File: config.mk
export PLATFORM = asap7
export DESIGN_NAME = spike_rate_encoder
export DESIGN_NICKNAME = d
export VERILOG_FILES = /design/src/rtl/spike_rate_encoder.sv
export SDC_FILE = /design/constraint.sdc
export NUM_CORES = 1
export LEC_CHECK = 0
export BUFFER_PORTS_ARGS = -buffer_cell BUFx2_ASAP7_75t_R
export CORE_UTILIZATION = 35
export CORNER = TC
export DETAILED_ROUTE_END_ITERATION = 7
export PLACE_DENSITY_LB_ADDON = 0.15
export SYNTH_ARGS = -nofsm -noshare
export SYNTH_HDL_FRONTEND = slang
export SYNTH_SLANG_ARGS = --single-unit
File: constraint.sdc
# times in ps, capacitances in fF
create_clock -name clk -period 740 [get_ports clk]
set_input_delay 74 -clock clk [delete_from_list [all_inputs] [get_ports clk]]
set_output_delay 74 -clock clk [all_outputs]
set_load 0.5 [all_outputs]
File: src/rtl/spike_rate_encoder.sv
// spike_rate_encoder: rate-codes a latched pixel intensity into a spike train by comparing it against an LFSR each timestep
module spike_rate_encoder #(
  parameter int          DATA_WIDTH = 8,
  parameter int          NUM_STEPS  = 16,
  parameter logic [15:0] LFSR_SEED  = 16'hACE1
) (
  input  logic                           clk,
  input  logic                           rst,
  input  logic                           in_valid,
  output logic                           in_ready,
  input  logic [DATA_WIDTH-1:0]          intensity,
  input  logic                           tick,
  output logic                           spike_out,
  output logic [$clog2(NUM_STEPS+1)-1:0] spike_count,
  output logic                           done
);
  localparam int CW = $clog2(NUM_STEPS + 1);
  typedef enum logic {IDLE, RUN} state_t;
  state_t                state, state_n;
  logic [15:0]           lfsr;
  logic [DATA_WIDTH-1:0] lat;
  logic [CW-1:0]         step;
  logic                  accept, run_tick, last, spike;
  assign in_ready = state == IDLE;
  assign accept   = in_valid && in_ready;
  assign run_tick = tick && state == RUN;
  assign last     = step == CW'(NUM_STEPS - 1);
  assign spike    = &lat || lfsr[15 -: DATA_WIDTH] < lat;
  always_comb state_n = accept ? RUN : (run_tick && last) ? IDLE : state;
  always_ff @(posedge clk) state <= rst ? IDLE : state_n;
  always_ff @(posedge clk) begin
    if (rst) begin
      lfsr        <= LFSR_SEED;
      lat         <= '0;
      step        <= '0;
      spike_count <= '0;
      spike_out   <= 1'b0;
      done        <= 1'b0;
    end else begin
      if (tick) lfsr <= {1'b0, lfsr[15:1]} ^ (lfsr[0] ? 16'hB400 : 16'h0000);
      spike_out <= run_tick && spike;
      done      <= run_tick && last;
      if (accept) begin
        lat         <= intensity;
        step        <= '0;
        spike_count <= '0;
      end else if (run_tick) begin
        step <= step + CW'(1);
        if (spike && spike_count != CW'(NUM_STEPS)) spike_count <= spike_count + CW'(1);
      end
    end
  end
endmodule

==> flow_metrics.py, run 1 <==
metrics = {
    "clocking": {
        "cts_setup_buffers": 0,
        "htree_levels": 2,
        "root_buffer": "BUFx2",
        "cts_buffers": 5,
        "hold_buffers": 0,
        "cts_sinks": 37,
        "cts_tree": "built",
        "post_cts_resized": 0,
        "cts_max_path_buffers": 2,
        "clk_latency_ps": 52,
        "path_clk_slew_ps": 35,
    },
    "detailed_routing": {
        "dr.pass1.iters": 3,
        "wl_per_cell_um": 1.471,
        "ant_nets": 0,
        "drc": 0,
        "drt-initial-drc-count": 35,
        "drt-total-wl_um": 387,
        "dr_total_vias": 1499,
        "viasPerCell": 5.700,
    },
    "timing": {
        "setup_violations": 0,
        "slew_headroom_pct": 48.67,
        "layout_setup_ws_ps": 422.2,
        "worst_pin_slew_ps": 164.2,
        "timing.fmax_mhz": 3147,
        "slew_violations": 0,
        "hold_ws_ps": 36.55,
        "grt_setup_unrepaired": "no",
        "min_period_ps": 317.8,
        "hold_viol": 0,
        "period_share_pct": 42.94,
        "finClkSkew_ps": 4.682,
        "fin_tns_setup_ps": 0,
    },
    "critical_path": {
        "path_delay_family": "simple AND/OR/NAND/NOR gates",
        "critPathLaunchType": "input pin",
        "crit_type": "in2reg",
        "cp-end-kind": "register",
        "cp.arrival_ps": 359,
        "cpMostUsedCell": "OR3x1",
        "crit_chain": "BUFx2 > INVx1 > OR3x1 > OR2x2 > OR3x1 > XNOR2x2 > AND2x2",
        "cp_max_fo": 20,
        "worst-path-buf-inv": 2,
        "cpMaxStageDelayCell": "INVx1",
        "crit_required_ps": 781,
        "cpPeakStageDelay_ps": 67,
    },
    "power_and_ir_drop": {
        "vdd_drop_max_mv": 0.6870,
        "leakagePower_nw": 22.57,
        "total_power_mw": 0.1123,
        "p_per_area_nw_per_um2": 4046,
    },
    "synth": {
        "syn-cell-area_sq_um": 24.49,
        "syn_inst": 183,
        "synth_cell_type_count": 26,
        "ys_seq_elements": 37,
        "syn_area_per_cell_sq_um": 0.1338,
        "syn_nets": 195,
        "yosysWarnings": 1,
        "yosysSeqAreaShare_pct": 44.05,
    },
    "finish": {
        "antenna_cells": 0,
        "drive_above_1_share_pct": 35.47,
        "fin_nets": 214,
        "final_util_pct": 41.19,
        "syn2layout_area_growth_pct": 13.28,
    },
    "global_route": {
        "track_usage_pct": 4.612,
        "grt_pass1_wl_um": 646,
        "overflow": 0,
        "grt_max_degree": 25,
        "grt_pass1_vias": 1445,
    },
    "place": {
        "place_congestion": 0.5095,
        "port_buffers": 19,
        "dp_hpwl_um": 286.4,
        "place_ws_ps": 363.0,
    },
    "floorplanning": {
        "fp.dieW_um": 10.37,
        "die_h_um": 10.37,
        "coreArea_sq_um": 67.36,
        "num_io_pins": 20,
        "die-area_sq_um": 107.4,
        "start_util_pct": 36.36,
        "rows": 30,
    },
    "job": {
        "maxCapViolCount": 0,
    },
    "worst_hold_path": {
        "worst_hold_path_type": "in2reg",
    },
    "run_status": {
        "status": "completed",
    },
}
## registers in the layout, summed over array words and instances, names as in the netlist
name         count
done             1
lat              8
spike_count      5
state            1
lfsr            16
spike_out        1
step             5
## placed cells by master (no fill, tap or decap), types with 3 or more instances in the layout
| master | instances |
|---|---|
| AND2x2 | 11 |
| AND3x1 | 5 |
| AO21x1 | 9 |
| BUFx2 | 25 |
| DFFHQNx1 | 37 |
| INVx1 | 22 |
| NAND2x1 | 33 |
| NOR2x1 | 3 |
| OA211x2 | 20 |
| OR3x1 | 5 |
| OR4x1 | 4 |
| XNOR2x1 | 3 |
| XNOR2x2 | 5 |
## final timing paths
kind | startpoint | endpoint | slack (ps) | cells past startpoint
worst max-delay path | tick | step[4] | 422 | 7
worst max register to register | lat[5] | spike_count[2] | 436 | 7
worst min-delay path | rst | done | 37 | 2
worst min register to register | lfsr[7] | lfsr[7] | 62 | 2
## Yosys cell counts (all sizes together)
cell type	n	share of area (%)
AND5	1	0.48
MAJ	2	1.1
NOR2	3	1.1
AND2	12	4.5
INV	22	3.9
AO21	9	3.2
BUF	7	2.1
OA211	20	9.5
OR3	6	2.2
NAND2	33	12
DFFHQN	37	44
OR5	1	0.48
AO22	2	1.1
OR4	4	1.7
OAI21	2	0.95
NAND3	1	0.65
AND3	6	2.2
XNOR2	8	5.4
XOR2	2	1.3
AOI21	2	0.95
OR2	2	0.71
NOR3	1	0.65
## stage by stage
stage	instances	instance area (sq um)
after detailed placement	255	27.12
final	263	27.75
after CTS	263	27.75
after global placement	255	27.12
after global routing	263	27.75
after floorplan	183	24.49
## logic make-up after synthesis
logic type	count (synthesis)	share of synthesized area, %
buf+inv	29	6.012
fa+ha+maj	2	1.071
xor+xnor	10	6.726
simple gates	70	26.43
compound gates	35	15.71
flops	37	44.05
## layout make-up
class                      instances  area [sq um]
tap                               60         1.750
inverter                          22        0.9623
clock buffer                       7        0.5540
sequential                        37         10.79
timing repair buffer              19         1.385
fill                             342         39.61
multi-input combinational        117         12.23
clock inverter                     1       0.07290
## power breakdown
part | total [mW] | leakage [nW] | internal (mW) | switching [mW]
sequential | 0.0654 | 8.24 | 0.0621 | 0.00333
clock | 0.0308 | 0.622 | 0.0112 | 0.0196
combinational | 0.0160 | 13.7 | 0.00877 | 0.00724
## metal layers
metal  track usage, %  share of wire [%]  routed length, um  vias up
M7                  0                  0                  0        -
M6                  0                  0                  0        0
M5              1.779                3.9                 15        0
M4              1.636                3.9                 15       16
M3              8.621                 47                180       39
M2              10.54                 45                175      806
M1                  -                  -                  -      638
Note: power is estimated with default switching activity, not from simulation.
==> run 2, diff against run 1 <==
- clock period: 740 -> 296 ps (I/O delays scaled with it)
==> flow_metrics.py, run 2 (synthesis results as in run 1) <==
metrics = {
    "run_status": {
        "status": "completed",
    },
    "timing": {
        "fin_tns_setup_ps": 0,
        "grt_setup_unrepaired": "no",
        "period_share_pct": 96.93,
        "hold_viol": 0,
        "timing.fmax_mhz": 3485,
        "slew_violations": 0,
        "slew_headroom_pct": 79.91,
        "worst_pin_slew_ps": 64.29,
        "finClkSkew_ps": 4.280,
        "hold_ws_ps": 4.499,
        "min_period_ps": 286.9,
        "setup_violations": 0,
    },
    "finish": {
        "fillers": 365,
        "fin_nets": 227,
        "multiInputGateArea_sq_um": 12.23,
        "final_area_sq_um": 29.09,
        "layout_commonest_cell": "DFFHQNx1",
        "largest_reg_flops": 16,
        "drive_above_1_share_pct": 39.35,
        "final_cells": 276,
        "regMostFlops": "lfsr",
        "antenna_cells": 0,
        "final_cell_mix": "37 x DFFHQNx1, 33 x NAND2x1, 26 x BUFx2, 22 x INVx1, 20 x OA211x2",
        "syn2layout_area_growth_pct": 18.75,
        "reg_top3": "lfsr: 16 flops, lat: 8 flops",
        "seqCellArea_sq_um": 10.79,
    },
    "floorplanning": {
        "start_util_pct": 36.36,
        "num_io_pins": 20,
        "die-area_sq_um": 107.4,
        "fp.dieW_um": 10.37,
        "coreArea_sq_um": 67.36,
        "die_h_um": 10.37,
        "rows": 30,
    },
    "critical_path": {
        "rr_worst_depth": 7,
        "crit_chain": "XNOR2x1 > OA211x2 > AND2x2 > OR3x2 > OR4x1 > XNOR2x1 > AND2x4",
        "cp.arrival_ps": 328,
        "r2r_end": "spike_count[2]",
        "cpPeakStageDelay_ps": 68,
        "crit_required_ps": 337,
        "cp-end-kind": "register",
        "worst-path-buf-inv": 0,
        "ff2ff_setup_slack_ps": 9,
        "reg2reg_from": "lat[6]",
        "critPathLaunchType": "register",
        "cpMostUsedCell": "XNOR2x1",
        "crit_type": "reg2reg",
        "cp_max_fo": 3,
        "cpMaxStageDelayCell": "DFFHQNx1",
        "path_delay_family": "simple AND/OR/NAND/NOR gates",
    },
    "place": {
        "place_congestion": 0.5425,
        "placed_cell_area_sq_um": 27.99,
        "port_buffers": 19,
        "dp_hpwl_um": 289,
        "dp_cells": 265,
    },
    "clocking": {
        "cts_tree": "built",
        "cts_max_path_buffers": 2,
        "htree_levels": 2,
        "cts_sinks": 37,
        "clk_latency_ps": 52,
        "path_clk_slew_ps": 33,
        "cts_buffers": 5,
        "root_buffer": "BUFx2",
        "post_cts_resized": 0,
    },
    "worst_hold_path": {
        "min_from": "intensity[2]",
        "whs_path_depth": 2,
        "worst_hold_path_type": "in2reg",
        "hold_end": "lat[2]",
    },
    "power_and_ir_drop": {
        "total_power_mw": 0.3055,
        "p_per_area_nw_per_um2": 10500,
        "vdd_drop_max_mv": 2.105,
        "leakagePower_nw": 24.61,
    },
    "detailed_routing": {
        "ant_nets": 0,
        "dr.pass1.iters": 2,
        "wl_per_cell_um": 1.402,
        "drt-total-wl_um": 387,
        "dr_total_vias": 1592,
        "drc": 0,
        "drt-initial-drc-count": 28,
        "viasPerCell": 5.768,
    },
    "global_route": {
        "track_usage_pct": 4.547,
        "grt_pass1_wl_um": 635,
        "grt_pass1_vias": 1478,
        "grt_max_degree": 24,
        "overflow": 0,
    },
    "job": {
        "maxCapViolCount": 0,
    },
}
## run 2: changes by cell type in the layout (fill, tap and decap cells not counted), sizes merged
cell  change
INV       -1
BUF      +14
## run 2: worst max path at each step
stage          cells past startpoint  slack [ps]             end   start
2_1_floorplan                      7           9  spike_count[2]  lat[6]
3_3_place_gp                       7           4  spike_count[2]  lat[6]
3_5_place_dp                       7           2  spike_count[2]  lat[6]
4_1_cts                            7           2  spike_count[2]  lat[6]
5_1_grt                            7           2  spike_count[2]  lat[6]
6_report                           7           9  spike_count[2]  lat[6]
## run 2: power by group
group          switching (mW)  internal (mW)  total (mW)
Combinational          0.0203         0.0259      0.0462
Clock                  0.0482         0.0487      0.0968
Sequential            0.00716          0.155       0.162
## run 2: worst reg2reg max path, delay by kind of cell (launching register included)
kind | cells | stage delay, ps
flops | 1 | 68
compound gates | 1 | 37
simple gates | 4 | 128
xor+xnor | 2 | 44
## run 2: layout make-up
type	count	share of cell area [%]
multi-input cells	117	42.06
flip-flops and latches	37	37.09
repair buffers	32	8.622
well taps	60	6.015
inverters	22	3.308
clock buffers	8	2.907
## run 2: per-layer routing
metal,GRT usage (%),routed length [um],vias to the layer above
M7,0,0,-
M6,0,0,0
M5,1.509,14,0
M4,1.748,23,16
M3,8.507,176,68
M2,10.47,173,842
M1,-,-,666
## run 2: through the flow
stage,worst slack [ps],utilization [%]
finish,9.074,43.18
global placement,4.314,41.56
CTS,2.489,43.05
global route,2.330,43.18
detailed placement,2.471,41.56
floorplan,9.330,-
## run 2: timing repair
action                                  CTS  global route
endpoints found under the hold margin     3             0
setup buffers                             1             1
endpoints found under the setup margin    2             2
gates cloned                              0             0
hold buffers                              1             0
pin swaps                                 2             5
==> run 3, diff against run 2 <==
==> constraint.sdc (replaced) <==
# times in ps, capacitances in fF
create_clock -name clk -period 296 [get_ports clk]
set_input_delay 59.2 -clock clk [delete_from_list [all_inputs] [get_ports clk]]
set_output_delay 59.2 -clock clk [all_outputs]
set_load 0.5 [all_outputs]
==> flow_metrics.py, run 3 (synthesis results as in run 1) <==
metrics = {
    "timing": {
        "setup_violations": 0,
        "period_share_pct": 96.94,
        "timing.fmax_mhz": 3485,
        "layout_setup_ws_ps": 9.057,
        "grt_setup_unrepaired": "no",
        "finClkSkew_ps": 4.317,
        "slew_headroom_pct": 80.40,
        "min_period_ps": 286.9,
        "slew_violations": 0,
        "hold_viol": 0,
        "worst_pin_slew_ps": 62.71,
        "fin_tns_setup_ps": 0,
    },
    "global_route": {
        "track_usage_pct": 4.534,
        "grt_max_degree": 24,
        "overflow": 0,
        "grt_pass1_vias": 1473,
        "grt_pass1_wl_um": 632,
    },
    "finish": {
        "fin_nets": 226,
        "largest_reg_flops": 16,
        "regMostFlops": "lfsr",
        "antenna_cells": 0,
        "reg_top3": "lfsr: 16 flops, lat: 8 flops",
        "drive_above_1_share_pct": 39.07,
        "final_area_sq_um": 29.01,
        "layout_commonest_cell": "DFFHQNx1",
        "final_cells": 275,
        "final_cell_mix": "37 x DFFHQNx1, 33 x NAND2x1, 25 x BUFx2, 22 x INVx1, 20 x OA211x2",
        "syn2layout_area_growth_pct": 18.45,
        "fillers": 363,
    },
    "detailed_routing": {
        "ant_nets": 0,
        "drc": 0,
        "viasPerCell": 5.731,
        "drt-total-wl_um": 387,
        "drt-initial-drc-count": 32,
        "dr.pass1.iters": 2,
        "dr_total_vias": 1576,
        "wl_per_cell_um": 1.407,
    },
    "critical_path": {
        "ff2ff_setup_slack_ps": 9,
        "crit_required_ps": 337,
        "cp_max_fo": 3,
        "cp-end-kind": "register",
        "critPathLaunchType": "register",
        "cp.arrival_ps": 328,
        "r2r_end": "spike_count[2]",
        "crit_type": "reg2reg",
        "rr_worst_depth": 7,
        "reg2reg_from": "lat[6]",
    },
    "clocking": {
        "cts_max_path_buffers": 2,
        "path_clk_slew_ps": 35,
        "post_cts_resized": 0,
        "clk_latency_ps": 52,
        "cts_buffers": 5,
        "htree_levels": 2,
        "cts_tree": "built",
        "root_buffer": "BUFx2",
        "cts_sinks": 37,
    },
    "power_and_ir_drop": {
        "leakagePower_nw": 24.54,
        "p_per_area_nw_per_um2": 10520,
        "vdd_drop_max_mv": 2.106,
        "total_power_mw": 0.3052,
    },
    "worst_hold_path": {
        "whs_path_depth": 2,
        "hold_end": "done",
        "worst_hold_path_type": "in2reg",
        "min_from": "rst",
    },
    "floorplanning": {
        "num_io_pins": 20,
        "rows": 30,
        "die-area_sq_um": 107.4,
        "die_h_um": 10.37,
        "coreArea_sq_um": 67.36,
        "fp.dieW_um": 10.37,
        "start_util_pct": 36.36,
    },
    "place": {
        "place_congestion": 0.5425,
        "placed_cell_area_sq_um": 27.99,
        "port_buffers": 19,
        "dp_hpwl_um": 289,
        "place_ws_ps": 2.471,
        "dp_cells": 265,
    },
    "run_status": {
        "status": "completed",
    },
    "job": {
        "maxCapViolCount": 0,
    },
}
## run 3: how the worst max path moves through the flow
| stage | to | cells past startpoint | startpoint | slack (ps) |
|---|---|---|---|---|
| after floorplan | spike_count[2] | 7 | lat[6] | 9 |
| after global placement | spike_count[2] | 7 | lat[6] | 4 |
| after detailed placement | spike_count[2] | 7 | lat[6] | 2 |
| after CTS | spike_count[2] | 7 | lat[6] | 2 |
| after global routing | spike_count[2] | 7 | lat[6] | 2 |
| final | spike_count[2] | 7 | lat[6] | 9 |
## run 3: layer usage
metal	wire (um)	vias to the layer above	global-route usage, %
M6	0	0	0
M2	172	831	10.47
M7	0	-	0
M4	24	16	1.748
M1	-	664	-
M3	176	65	8.450
M5	14	0	1.509
## run 3: power breakdown
| part | leakage (nW) | switching [mW] | total (mW) | internal [mW] |
|---|---|---|---|---|
| Clock | 1.02 | 0.0482 | 0.0968 | 0.0487 |
| Combinational | 15.3 | 0.0202 | 0.0460 | 0.0257 |
| Sequential | 8.24 | 0.00716 | 0.162 | 0.155 |
## run 3: final cells by class
| type | instances | area, sq um | area share, % |
|---|---|---|---|
| Clock buffer | 8 | 0.8456 | 2.915 |
| Inverter | 22 | 0.9623 | 3.317 |
| Multi-Input combinational cell | 117 | 12.23 | 42.16 |
| Sequential cell | 37 | 10.79 | 37.19 |
| Tap cell | 60 | 1.750 | 6.030 |
| Timing Repair Buffer | 31 | 2.435 | 8.392 |
## run 3: critical path, cell delays in order, from the launching register on
cell and delay, ps:
DFFHQNx1 68, XNOR2x1 26, OA211x2 37, AND2x2 21
OR3x2 38, OR4x1 47, XNOR2x1 17, AND2x4 20
## run 3: metrics by stage
stage	hold slack, ps	utilization (%)
finish	22.33	43.07
global route	20.60	43.07
CTS	21.31	42.94
detailed placement	63.36	41.56
global placement	63.53	41.56
floorplan	56.52	-
## run 3: timing repair
item / in CTS / in global routing
pin swaps: 2 / 5
setup buffers: 1 / 1
hold endpoints to repair: 0 / 0
hold buffers: 0 / 0
setup endpoints to repair: 2 / 2
